File: src/rtl/serial_bcs_comparator.sv
// serial_bcs_comparator
//   Bit-serial unsigned magnitude comparator. Operands are loaded on an
//   accepted start and processed MSB first, one bit pair per cycle, using
//   a chained equal/greater slice. Results: e = (A == B), g = (B > A).
//
//   Optional build macro: EARLY_EXIT_EN
//     defined   -> finish on the first differing bit pair
//     undefined -> always process all N bit pairs
//
//   state | meaning
//   IDLE  | waiting for start, e/g hold the last result
//   SHIFT | processing one bit pair per cycle, busy=1
//   DONE  | one-cycle done pulse, start here begins a new compare
module serial_bcs_comparator #(
  parameter int N = 8
) (
  input  logic         clk,
  input  logic         rst_n,
  input  logic         start,
  input  logic [N-1:0] a_in,
  input  logic [N-1:0] b_in,
  output logic         busy,
  output logic         done,
  output logic         e,
  output logic         g
);

  localparam int CW = $clog2(N + 1);

  typedef enum logic [1:0] {IDLE, SHIFT, DONE} state_t;

  state_t         state_q, state_d;
  logic [N-1:0]   a_q, a_d;
  logic [N-1:0]   b_q, b_d;
  logic [CW-1:0]  cnt_q, cnt_d;
  logic           e_q, e_d;
  logic           g_q, g_d;
  logic           busy_q, busy_d;
  logic           done_q, done_d;
  logic           last_bit;
  logic           finish;

  assign last_bit = (cnt_q == CW'(N - 1));

  // Next-state, datapath and registered-output computation.
  always_comb begin
    state_d = state_q;
    a_d     = a_q;
    b_d     = b_q;
    cnt_d   = cnt_q;
    e_d     = e_q;
    g_d     = g_q;
    busy_d  = 1'b0;
    done_d  = 1'b0;
    finish  = 1'b0;
    case (state_q)
      IDLE, DONE: begin
        if (start) begin
          a_d     = a_in;
          b_d     = b_in;
          e_d     = 1'b1;
          g_d     = 1'b0;
          cnt_d   = '0;
          state_d = SHIFT;
          busy_d  = 1'b1;
        end else begin
          state_d = IDLE;
        end
      end
      SHIFT: begin
        // g uses the pre-update e so only the first difference decides it
        e_d   = e_q & ~(a_q[N-1] ^ b_q[N-1]);
        g_d   = g_q | (e_q & b_q[N-1] & ~a_q[N-1]);
        a_d   = {a_q[N-2:0], 1'b0};
        b_d   = {b_q[N-2:0], 1'b0};
        cnt_d = cnt_q + 1'b1;
`ifdef EARLY_EXIT_EN
        finish = last_bit | ~e_d;
`else
        finish = last_bit;
`endif
        if (finish) begin
          state_d = DONE;
          done_d  = 1'b1;
        end else begin
          busy_d  = 1'b1;
        end
      end
      default: begin
        state_d = IDLE;
      end
    endcase
  end

  // State and output registers with synchronous active-low reset.
  always_ff @(posedge clk) begin
    if (!rst_n) begin
      state_q <= IDLE;
      a_q     <= '0;
      b_q     <= '0;
      cnt_q   <= '0;
      e_q     <= 1'b0;
      g_q     <= 1'b0;
      busy_q  <= 1'b0;
      done_q  <= 1'b0;
    end else begin
      state_q <= state_d;
      a_q     <= a_d;
      b_q     <= b_d;
      cnt_q   <= cnt_d;
      e_q     <= e_d;
      g_q     <= g_d;
      busy_q  <= busy_d;
      done_q  <= done_d;
    end
  end

  assign busy = busy_q;
  assign done = done_q;
  assign e    = e_q;
  assign g    = g_q;

endmodule

File: config.mk
export PLATFORM = asap7
export DESIGN_NAME = serial_bcs_comparator
export DESIGN_NICKNAME = d
export VERILOG_FILES = /design/src/rtl/serial_bcs_comparator.sv
export SDC_FILE = /design/constraint.sdc
export NUM_CORES = 1
export LEC_CHECK = 0
export ABC_AREA = 1
export BUFFER_PORTS_ARGS = -buffer_cell BUFx2_ASAP7_75t_R
export CAP_MARGIN = 20
export CORE_MARGIN = 1
export CORE_UTILIZATION = 55
export CORNER = TC
export DETAILED_ROUTE_END_ITERATION = 7
export PLACE_DENSITY = 0.88
export SYNTH_ARGS = -nofsm -noshare
export SYNTH_HDL_FRONTEND = slang
export SYNTH_SLANG_ARGS = --single-unit
File: constraint.sdc
# times in ps, capacitances in fF
create_clock -name clk -period 220 [get_ports clk]
set_clock_uncertainty 5 [all_clocks]
set_input_delay 11 -clock clk [delete_from_list [all_inputs] [get_ports clk]]
set_output_delay 11 -clock clk [all_outputs]
set_load 1 [all_outputs]
==> run summary, run 1 <==
The run finished with clean final reports. Clock latency on the worst-skew pair, taken at its later pin, is 49 ps. Measured along the y axis, the die boundary spans 8.569 um. The synthesis warning total is 1, and the share of cells above drive strength 1 is 29.52%. The critical path class was flip-flop to flip-flop. Net switching is 33.00% of the power. The run gives 215 as the total of fill cells in the finished design. The standby leakage power is 22.13 nW, and the signed area change from the synthesized netlist to the final layout is 18.37%. Number of H-tree levels: 1. The cell accounting for the most synthesized area was DFFHQNx1_ASAP7_75t_R. The HPWL after detailed placement is 267.5 um. The run gives 361 um as the post-detailed-routing wire length.

The run gives 42.34 um^2 as the area of the core. The final critical path time including I/O delays and setup was 209.8 ps; the number of detailed-route iterations in the first pass was 2. In this run the cell area of the synthesized design comes to 23.74 um^2. The floorplan step defined a die boundary enclosing 73.43 um^2. Setup repair after global routing left no endpoint under its margin. TritonCTS built the clock tree. Dividing total power by cell area gives a power density of 10,840 nW/um^2.

The tools report the number of DRC violations after detailed-routing iteration 0 as 25. The worst path uses 95.38% of the clock period. The die outline width is 8.569 um, and the number of vias after detailed routing is 1,539. In the routed layout, each cell is associated on average with a via count of 5.596. The path class of the tightest hold or removal check is input port to flip-flop. The logs give 204.0 uW for the internal power consumption and 6.443% for the total global-route track usage. For the final routed database, the setup TNS stands at 0 ps. In this run the power spent charging and discharging nets is 100.5 uW. The sequential power share is 52.3%.

Row generation in the floorplan step produced 24 rows. For the final max-slew violation count, the log shows 0. In this run the tightest slew margin relative to its limit is 77.69%.

After global routing the overflow that remains totals 0. The routed length per instance was 1.313 um. Setup violations remaining at the end of the flow were counted as 0. Most common cell after layout, fill and taps aside: BUFx2_ASAP7_75t_R. Static timing analysis puts the maximum clock frequency at 4766 MHz. Sequential cells were found to cover 31.94% of the synthesized design area.

At the pin with the least slew margin, the transition time is 71.39 ps. Once the floorplan was initialized, standard cells occupied 56.06% of the core. The repair_antennas step left the layout with diodes totalling 0. In this run the clock root is driven by a BUFx2_ASAP7_75t_R. The max capacitance violation total is 0, and the required time of the critical path is 250 ps. The routed design uses 183 um of M3 wire. For this run, the slowest stage of the critical path takes 72 ps. The detailed router put a total of 150 um of wire on M2. The tools report the type of element launching the critical path as a flip-flop. The tools report the M4 wirelength from detailed routing as 19 um.

On the critical path, the stage with the largest delay is an instance of DFFHQNx1_ASAP7_75t_R. The logs give 240 ps for the data arrival time of the critical path and 0 for the quantity of gates resized following cts. The first global-routing pass estimated 636 um of wire. IR analysis of the VDD net gives a maximum drop of 3.523 mV. The cell count after synthesis came out at 183. The top cell types in the final layout, fill and taps aside, are BUFx2_ASAP7_75t_R (45), INVx1_ASAP7_75t_R (27), NOR2x1_ASAP7_75t_R (26), DFFHQNx1_ASAP7_75t_R (26), AOI21x1_ASAP7_75t_R (18). The maximum fanout along the worst path was 10; the average cell area after synthesis was 0.1297 um^2.

Power comes to 304.4 uW. The share of synthesized area in the top cell type comes to 31.94%. The count of nets left with antenna violations once routing finished came out at 0. After detailed routing, the number of remaining DRC violations is 0. The number of nets handed over by synthesis was 202. The clock transition at the registers of the reported paths was 42 ps. Synthesis instantiated 19 different standard cells from the library.

The number of buffers on the longest clock path is 2. Input and output buffers added on the ports amount to 22. Walking the worst path, the cells encountered are BUFx3 > AND2x2 > NAND2x1 > OAI21x1. The worst setup path is captured at a flip-flop. The largest net degree at the start of global routing was 23; the net count of the finished layout was 248. Per report_power, the clock group accounts for 17.8% of the total. For the final hold violation count, the log shows 0. The flip-flop and latch count after synthesis came out at 26. At the end of routability-driven placement, the weighted congestion stood at 0.4899. The run gives 29.9% as the combinational share of power. Counting every sink on the clock net gives 26. After synthesis, the cell types taking the most area are DFFHQNx1_ASAP7_75t_R (32%), NAND3x1_ASAP7_75t_R (11%), NOR2x1_ASAP7_75t_R (9.6%). Counting the buffers created by CTS gives 3. Number of global-route vias before repair: 1,553. 23 I/O pins were placed.
[state kept, by name (all words and copies together) (netlist names)]
signal,flops
busy,1
a_q,8
b_q,8
done,1
e,1
cnt_q,4
state_q,2
g,1
[metal layers]
metal / up-vias / GRT usage [%] / part of all wire (%)
M1: 668 / - / -
M6: 0 / 0 / 0
M4: 12 / 1.975 / 5.3
M5: 0 / 1.264 / 2.5
M3: 43 / 13.71 / 51
M7: - / 0 / 0
M2: 816 / 13.96 / 42
[power by group through the flow]
stage	Sequential [mW]	Clock (mW)	Combinational, mW
2_1_floorplan	0.165	0	0.0761
3_3_place_gp	0.165	0	0.0847
3_5_place_dp	0.165	0	0.0856
4_1_cts	0.159	0.0549	0.0917
5_1_grt	0.160	0.0585	0.0955
6_report	0.159	0.0542	0.0911
[synthesized netlist by cell type]
cell and number:
INVx1_ASAP7_75t_R 27, DFFHQNx1_ASAP7_75t_R 26, NOR2x1_ASAP7_75t_R 26, AOI21x1_ASAP7_75t_R 18
NAND3x1_ASAP7_75t_R 16, AND3x1_ASAP7_75t_R 14, NOR3x1_ASAP7_75t_R 14, NAND2x1_ASAP7_75t_R 10
OAI21x1_ASAP7_75t_R 8, BUFx3_ASAP7_75t_R 5, BUFx6f_ASAP7_75t_R 5, INVx2_ASAP7_75t_R 3
OA21x2_ASAP7_75t_R 3, BUFx4f_ASAP7_75t_R 2, NAND2x2_ASAP7_75t_R 2, AND2x2_ASAP7_75t_R 1
AO21x1_ASAP7_75t_R 1, BUFx12f_ASAP7_75t_R 1, NOR2x2_ASAP7_75t_R 1
[cells by family after synthesis]
logic type / after synthesis / synth area share (%)
AND/OR/NAND/NOR: 84 / 40.91
AO/OA/AOI/OAI: 30 / 14.43
flip-flops: 26 / 31.94
buffers and inverters: 43 / 12.71
[timing repair]
action                                 4_1_cts  5_1_grt
hold buffers                                20        0
setup buffers                                0        0
endpoints found under the hold margin       19        0
[critical path: cells and delay by family (launching register included)]
family	cells	cell delay (ps)
AND/OR/NAND/NOR	2	62
AO/OA/AOI/OAI	1	17
buffers and inverters	1	39
flip-flops	1	72
[path summary, 6_finish.rpt]
| path | startpoint | to | slack (ps) | cells after the start |
|---|---|---|---|---|
| worst max-delay path | state_q[0] | a_q[0] | 10 | 4 |
| worst min-delay path | rst_n | e | 2 | 4 |
| worst max register to register | state_q[0] | a_q[0] | 10 | 4 |
| worst min register to register | e | g | 61 | 2 |
[stage by stage]
| step | hold slack (ps) | instance area, um^2 | setup WS [ps] | util [%] | std cells |
|---|---|---|---|---|---|
| 2_1_floorplan | 10.54 | 23.74 | 32.32 | - | 183 |
| 3_3_place_gp | 30.25 | 26.42 | 17.31 | 62.40 | 252 |
| 3_5_place_dp | 30.44 | 26.42 | 14.15 | 62.40 | 252 |
| 4_1_cts | 1.940 | 28.10 | 8.011 | 66.36 | 275 |
| 5_1_grt | 1.254 | 28.10 | 1.932 | 66.36 | 275 |
| 6_report | 2.203 | 28.10 | 10.17 | 66.36 | 275 |
[layout make-up]
cell class	instances	area, um^2	share of cell area [%]
timing repair buffer	54	4.403	15.67
clock buffer	3	0.2187	0.7784
sequential	26	7.582	26.98
inverter	30	1.356	4.826
multi-input combinational	114	13.14	46.76
tap	48	1.400	4.982
No activity file was read; power rests on OpenSTA's default activity.
==> run 2, diff against run 1 <==
--- a/config.mk
+++ b/config.mk
@@ -12,6 +12,7 @@
 export CORE_UTILIZATION = 55
 export CORNER = TC
 export DETAILED_ROUTE_END_ITERATION = 7
+export MAX_ROUTING_LAYER = M5
 export PLACE_DENSITY = 0.88
 export SYNTH_ARGS = -nofsm -noshare
 export SYNTH_HDL_FRONTEND = slang
==> run summary, run 2 (synthesized netlist as in run 1, its figures left out) <==
The flow ran to the end, and the final reports show no timing, DRC or antenna violations. Total global-route track usage: 8.798% (+2.4 points). The area of placed instances is 26.42 um^2 (unchanged), and the count of clock tree sinks is 26 (unchanged). The flip-flop and latch area was 7.582 um^2 (unchanged). The die boundary height was 8.569 um (unchanged). Via count normalized by instance count: 5.604 (+0.14%).

The worst hold path belongs to the class input port to flip-flop. The final setup TNS is 0 ps (unchanged). For the required time of the critical path, the log shows 251 ps (about the same). The final instance area came out at 28.36 um^2 (+0.93%).

The final critical path time including I/O delays and setup is 210.4 ps (+0.5652 ps). The run gives 23 (unchanged) as the number of placed I/O pins. The number of port buffers is 22 (unchanged), and the global-route wire length before repair is 673 um (+5.8%). TritonCTS built the clock tree. The number of detailed-route iterations in the first pass is 2 (unchanged), and the number of H-tree levels is 1 (unchanged). Number of vias after detailed routing: 1,558 (+1.2%). The global-route congestion overflow total was 0 (unchanged); the worst reg2reg path depth was 5 (+1). The total of fill cells in the finished design is 231 (+7.4%).

The number of antenna-violating nets in the routed design is 0 (unchanged), and the maximum vdd drop is 4.309 mV (+22%). In the final layout, the registers with the most flip-flops are a_q x8, b_q x8, cnt_q x4. The run gives 2 (unchanged) as the number of buffers on the longest clock path.

The worst setup path is captured at a flip-flop. Most common cell after layout, fill and taps aside: BUFx2_ASAP7_75t_R. The library cells used most frequently in the layout, excluding fill and tap cells, are BUFx2_ASAP7_75t_R (47), INVx1_ASAP7_75t_R (27), NOR2x1_ASAP7_75t_R (26), DFFHQNx1_ASAP7_75t_R (26), AOI21x1_ASAP7_75t_R (18).

The actual transition at the worst max-transition pin works out to 72.69 ps (+1.295 ps). The net count of the finished layout was 250 (+0.81%). The number of DRC violations after detailed-routing iteration 0 is 15 (-40%). The worst flop-to-flop path startpoint was state_q[0].

The worst setup path is of the flip-flop to flip-flop kind. Ratio of final minimum period to clock period: 95.63% (+0.26 points). The tools report the placer's final routability congestion estimate as 0.5461 (+11%).

The number of diodes added for antenna fixing is 0 (unchanged), and the maximum fanout along the worst path is 11 (+1). The tools report the final-report setup violation count as 0 (unchanged). The max capacitance violation total was 0 (unchanged); the achievable clock frequency was 4753 MHz (-0.27%). The tools report the starting density of the core as 56.06% (unchanged).

The tools report the standby leakage power as 22.41 nW (+1.2%). Placement row count: 24 (unchanged). The critical path endpoint was b_q[7]. The post-CTS setup repair buffer count was 0 (unchanged). The insertion delay of the later-clocked pin in the worst-skew pair came out at 51 ps (about the same). The final worst-path setup slack was 9.605 ps (-0.5652 ps); the total DRC errors in the routed layout was 0 (unchanged). Share of cells above drive strength 1: 30.43% (+0.92 points). In this run the worst setup path begins at state_q[0]. The routed length per instance was 1.331 um (+1.4%). The area of the core is 42.34 um^2 (unchanged), and the power density relative to cell area is 11,140 nW/um^2 (+2.8%).

The clock transition at the registers of the reported paths was 45 ps (+3 ps). In this run the clock root is driven by a BUFx2_ASAP7_75t_R. Number of gates on the worst path with buffers counted: 5 (+1).

In this run the critical register-to-register path is captured at b_q[7]. Setup repair after global routing left no endpoint under its margin. The run gives 13.14 um^2 (unchanged) as the total area of multi-input combinational cells. The post-detailed-routing wire length is 370 um (+2.5%), and the signed area change from the synthesized netlist to the final layout is 19.47%. The critical path goes through BUFx3 > NAND2x2 > BUFx6f > NAND3x1 > AOI21x1.

The tools report the post-route non-filler standard cell count as 278 (+1.1%). The data arrival time of the critical path was 241 ps (about the same); the quantity of gates resized following cts was 0 (unchanged). The run gives 14.08 ps (-0.06750 ps) as the post-placement worst setup slack. The die outline width is 8.569 um (unchanged), and the number of global-route vias before repair is 1,595 (+2.7%).

The worst stage delay on the critical path is 72 ps (about the same), and the largest net degree at the start of global routing is 23 (unchanged). On the critical path, the stage with the largest delay is an instance of DFFHQNx1_ASAP7_75t_R. The half-perimeter wire length of the detailed placement result was 276.3 um (+3.3%). The tools report the final max-slew violation count as 0 (unchanged). In this design, the largest share of critical-path delay is due to flip-flops.

For the flop-to-flop setup slack, the log shows 10 ps (about the same). The logs give 252 (unchanged) for the cell total after placement and 73.43 um^2 (unchanged) for the area of the die. The number of buffers added by the clock tree synthesis step was 3 (unchanged). STA classifies the critical path startpoint as a flip-flop. The headroom to the max-slew limit is 77.29% (-0.40 points), and the number of buffers and inverters on the critical path is 2 (+1). The final hold violation count was 0 (unchanged).
## run 2: per-layer routing
metal	vias up	global-route usage (%)	wire [um]
M7	-	-	0
M6	0	-	0
M5	0	1.437	11
M4	12	1.865	13
M3	41	14.43	193
M2	832	14.78	151
M1	673	-	-
## run 2: tightest hold or removal path: cells and delay by family
family / cells / cell delay, ps
AOI/OAI and AO/OA: 1 / 9
buffers and inverters: 2 / 32
and+or+nand+nor: 2 / 25
## run 2: worst min-delay path by stage
stage,end,from,cells past startpoint,slack [ps]
after global routing,b_q[1],b_in[1],5,0.2
after global placement,a_q[0],a_in[0],3,30
after detailed placement,a_q[0],a_in[0],3,31
final,b_q[3],b_in[3],5,1
after floorplan,a_q[0],a_in[0],2,11
after CTS,e,rst_n,4,0.3
## run 2: area by class of cell
type                            count  area share, %
Inverter                           30          4.781
Timing Repair Buffer               56          16.04
Sequential cell                    26          26.74
Multi-Input combinational cell    114          46.32
Clock buffer                        4          1.183
Tap cell                           48          4.936
## run 2: what timing repair did
item	4_1_cts	5_1_grt
hold buffers	20	2
endpoints found under the hold margin	21	2
endpoints found under the setup margin	0	0
## run 2: metrics by stage
| stage | util, % | hold WS [ps] | power [mW] |
|---|---|---|---|
| 3_3_place_gp | 62.40 | 30.24 | 0.2501 |
| 6_report | 66.98 | 1.030 | 0.3158 |
| 3_5_place_dp | 62.40 | 30.68 | 0.2511 |
| 2_1_floorplan | - | 10.54 | 0.2412 |
| 4_1_cts | 66.63 | 0.2665 | 0.3163 |
| 5_1_grt | 66.98 | 0.2272 | 0.3247 |
## run 2: where the power goes
group          total (mW)  internal, mW  switching (mW)
logic              0.0920        0.0382          0.0537
registers           0.159         0.152         0.00750
clock network      0.0646        0.0225          0.0421
==> run 3, diff against run 2 <==
--- a/config.mk
+++ b/config.mk
@@ -5,15 +5,15 @@
 export SDC_FILE = /design/constraint.sdc
 export NUM_CORES = 1
 export LEC_CHECK = 0
-export ABC_AREA = 1
 export BUFFER_PORTS_ARGS = -buffer_cell BUFx2_ASAP7_75t_R
 export CAP_MARGIN = 20
 export CORE_MARGIN = 1
 export CORE_UTILIZATION = 55
 export CORNER = TC
+export CTS_CLUSTER_DIAMETER = 5
 export DETAILED_ROUTE_END_ITERATION = 7
 export MAX_ROUTING_LAYER = M5
-export PLACE_DENSITY = 0.88
+export PLACE_DENSITY = 0.9
 export SYNTH_ARGS = -nofsm -noshare
 export SYNTH_HDL_FRONTEND = slang
 export SYNTH_SLANG_ARGS = --single-unit
==> run summary, run 3 <==
The run gives 227.1 um (-18%) as the half-perimeter wire length of the detailed placement result. TritonCTS built the clock tree. The final standard cell utilization of the core came out at 74.17% (+7.2 points).

The logs give 165 um (-15%) for the M3 wire length and 7.669 um^2 (-42%) for the total area of multi-input combinational cells. The share of cells above drive strength 1 works out to 47.83% (+17 points). The worst hold path depth was 4 (-1). The tools report the final-report setup violation count as 0 (unchanged). In this run the critical register-to-register path is launched from state_q[0].

The share of async-settable or async-resettable flops after synthesis came out at 0% (unchanged). M4 wirelength from detailed routing: 28 um (+120%). The die boundary height is 7.592 um (-11%), and the post-detailed-routing wire length is 327 um (-12%).

The net count of the finished layout came out at 204 (-18%). The die outline width works out to 7.592 um (-11%). In the layout the commonest cells are BUFx2_ASAP7_75t_R (46), INVx1_ASAP7_75t_R (26), DFFHQNx1_ASAP7_75t_R (26). The signal on the critical path passes through AND2x4 > AO21x2 > BUFx12f > OAI22x1 > AND2x4. Counting stages on the worst path, the most repeated cell is AND2x4_ASAP7_75t_R.

For the synthesis warning total, the log shows 1 (unchanged). The max capacitance violation total is 0 (unchanged). Leaving out fill and tap cells, the most frequent cell in the layout is BUFx2_ASAP7_75t_R.

The actual transition at the worst max-transition pin was 53.72 ps (-18.96 ps). For the total global-route track usage, the log shows 9.374% (+0.58 points). Summed over all instances, the cell type with the most area after synthesis is DFFHQNx1_ASAP7_75t_R.

The logs give 5.011 ps (-4.594 ps) for the final worst-path setup slack and 1,310 (-18%) for the number of global-route vias before repair. The maximum fanout along the worst path came out at 8 (-3). The routed length per instance is 1.460 um (+9.7%), and the placement row count is 20 (-17%). The run gives 0 (unchanged) as the final hold violation count. Worst stage delay on the critical path: 73 ps (about the same). The count of clock tree sinks was 26 (unchanged). The number of vias after detailed routing was 1,375 (-12%). Worst reg2reg path depth: 5 (unchanged). The run gives 120 um (-21%) as the M2 wire length. The flip-flop and latch count after synthesis works out to 26 (unchanged). For hold timing, the worst endpoint is a_q[4]. The global-route congestion overflow total is 0 (unchanged), and the sequential fraction of the synthesis area is 44.07% (+12 points).

The tools report the insertion delay of the later-clocked pin in the worst-skew pair as 50 ps (about the same). The worst setup path is launched from a flip-flop. Slowest stage cell on the critical path: DFFHQNx1_ASAP7_75t_R.

The via count normalized by instance count was 6.138 (+9.5%); the largest net degree at the start of global routing was 21 (-8.7%). From synthesis to final layout, the design area changed by 29.49%. The clock transition at the registers of the reported paths is 43 ps (about the same), and the number of detailed-route iterations in the first pass is 2 (unchanged).

After synthesis, the cell types taking the most area are DFFHQNx1_ASAP7_75t_R (44%), OA21x2_ASAP7_75t_R (10%), AO32x1_ASAP7_75t_R (9.5%). The run gives 0 (unchanged) as the number of antenna-violating nets in the routed design. The run gives 152 (-25%) as the total nets after synthesis. For the standby leakage power, the log shows 19.23 nW (-14%). The area of the mapped netlist is 17.20 um^2 (-28%), and the post-placement worst setup slack is 2.191 ps (-11.89 ps).

STA classifies the critical path endpoint as a flip-flop. By count the netlist is led by DFFHQNx1_ASAP7_75t_R (26), INVx1_ASAP7_75t_R (26), NOR2x1_ASAP7_75t_R (17), OA21x2_ASAP7_75t_R (17), AO32x1_ASAP7_75t_R (14). The logs give 133 (-27%) for the number of cells produced by synthesis and 57.64 um^2 (-22%) for the area of the die. For the required time of the critical path, the log shows 255 ps (+5 ps). The tools report the achievable clock frequency as 4651 MHz (-2.1%). Number of H-tree levels: 1 (unchanged). The final critical path time including I/O delays and setup came out at 215.0 ps (+4.594 ps). Area of the core: 30.03 um^2 (-29%). The number of distinct library cells after synthesis is 24 (+5). The number of diodes added for antenna fixing was 0 (unchanged); the average cell area after synthesis was 0.1294 um^2 (-0.27%). The proportion of netlist area held by the largest area contributor is 44.07% (+12 points). The largest registers in the layout are a_q x8, b_q x8, cnt_q x4. The final max-slew violation count was 0 (unchanged).

The run gives 83.21% (+5.9 points) as the headroom to the max-slew limit. The endpoint identified for the worst register-to-register timing path is b_q[0]. The logs give 6.266 mV (+45%) for the maximum vdd drop and 554 um (-18%) for the global-route wire length before repair. The logs give 57.28% (+1.2 points) for the starting density of the core and 250 ps (+9 ps) for the data arrival time of the critical path. The total DRC errors in the routed layout is 0 (unchanged), and the total of fill cells in the finished design is 140 (-39%).

The root buffer cell is BUFx2_ASAP7_75t_R. The number of buffers on the longest clock path is 2 (unchanged). The origin of the worst setup path was state_q[0]. The number of buffers added by the clock tree synthesis step came out at 3 (unchanged). The ratio of final minimum period to clock period works out to 97.72% (+2.1 points). The run gives 5 ps (-5 ps) as the flop-to-flop setup slack. The flow ran to the end, and the final reports show no timing, DRC or antenna violations.

The power density relative to cell area works out to 12,580 nW/um^2 (+13%). The number of placed I/O pins was 23 (unchanged). Placer's final routability congestion estimate: 0.5245 (-4.0%).

The critical path class is flip-flop to flip-flop. The class of the tightest hold or removal check was input port to flip-flop. The number of port buffers came out at 22 (unchanged).

The startpoint identified for the worst hold timing path is a_in[4]. The run gives 7.582 um^2 (unchanged) as the flip-flop and latch area. Among all flip-flop cells after synthesis, the most frequent one is DFFHQNx1_ASAP7_75t_R. Number of DRC violations after detailed-routing iteration 0: 61 (+46).
## run 3: how the worst max path moves through the flow
stage	slack (ps)	endpoint	cells past startpoint
after floorplan	-4	a_q[0]	6
after global placement	7	b_q[0]	5
after detailed placement	2	a_q[0]	5
after CTS	0.7	a_q[0]	5
after global routing	-1	a_q[0]	5
final	5	b_q[0]	5
## run 3: what timing repair did
action | in CTS | in global routing
setup buffers | 0 | 1
pin swaps | 0 | 1
endpoints found under the hold margin | 20 | 0
hold buffers | 21 | 0
gates resized for setup | 1 | 3
endpoints found under the setup margin | 2 | 8
cloned | 0 | 1
## run 3: kinds of logic (layout without fill, tap and decap cells)
logic type / count (synthesis) / count (layout) / synth area share, %
AO/OA/AOI/OAI: 38 / 38 / 24.49
buffers and inverters: 34 / 85 / 11.44
AND/OR/NAND/NOR: 33 / 33 / 18.14
flip-flops: 26 / 26 / 44.07
XOR/XNOR: 2 / 2 / 1.864
## run 3: power breakdown
| part | total (mW) | internal, mW | switching, mW |
|---|---|---|---|
| combinational | 0.0615 | 0.0349 | 0.0266 |
| sequential | 0.155 | 0.149 | 0.00628 |
| clock | 0.0634 | 0.0224 | 0.0410 |
## run 3: worst max-delay path, delay by kind of cell (launching register included)
kind | cells | cell delay (ps)
simple gates | 2 | 52
flops | 1 | 73
compound gates | 2 | 49
buf+inv | 1 | 23
## run 3: area by class of cell
class                   instances  share of cell area [%]
clock buffers                   4                   1.505
inverters                      27                   5.367
multi-input cells              73                   34.42
flip-flops and latches         26                   34.03
well taps                      40                   5.236
repair buffers                 54                   19.44
## run 3: metrics by stage
| step | hold slack, ps | TNS [ps] | std cells | area, um^2 | total power [mW] |
|---|---|---|---|---|---|
| 4_1_cts | 2.526 | 0 | 222 | 21.93 | 0.2770 |
| 5_1_grt | 2.159 | -2.289 | 224 | 22.28 | 0.2877 |
| 3_5_place_dp | 30.89 | 0 | 197 | 20.05 | 0.2122 |
| 3_3_place_gp | 30.17 | 0 | 197 | 20.05 | 0.2109 |
| 2_1_floorplan | 16.40 | -13.81 | 133 | 17.20 | 0.2022 |
| 6_report | 5.389 | 0 | 224 | 22.28 | 0.2803 |
## run 3: routing by layer
layer / vias to the layer above / GRT usage [%] / part of all wire (%)
M4: 20 / 1.639 / 8.6
M2: 720 / 15.32 / 37
M6: 0 / - / 0
M3: 87 / 15.58 / 50
M5: 0 / 2.256 / 3.7
M7: - / - / 0
M1: 548 / - / -
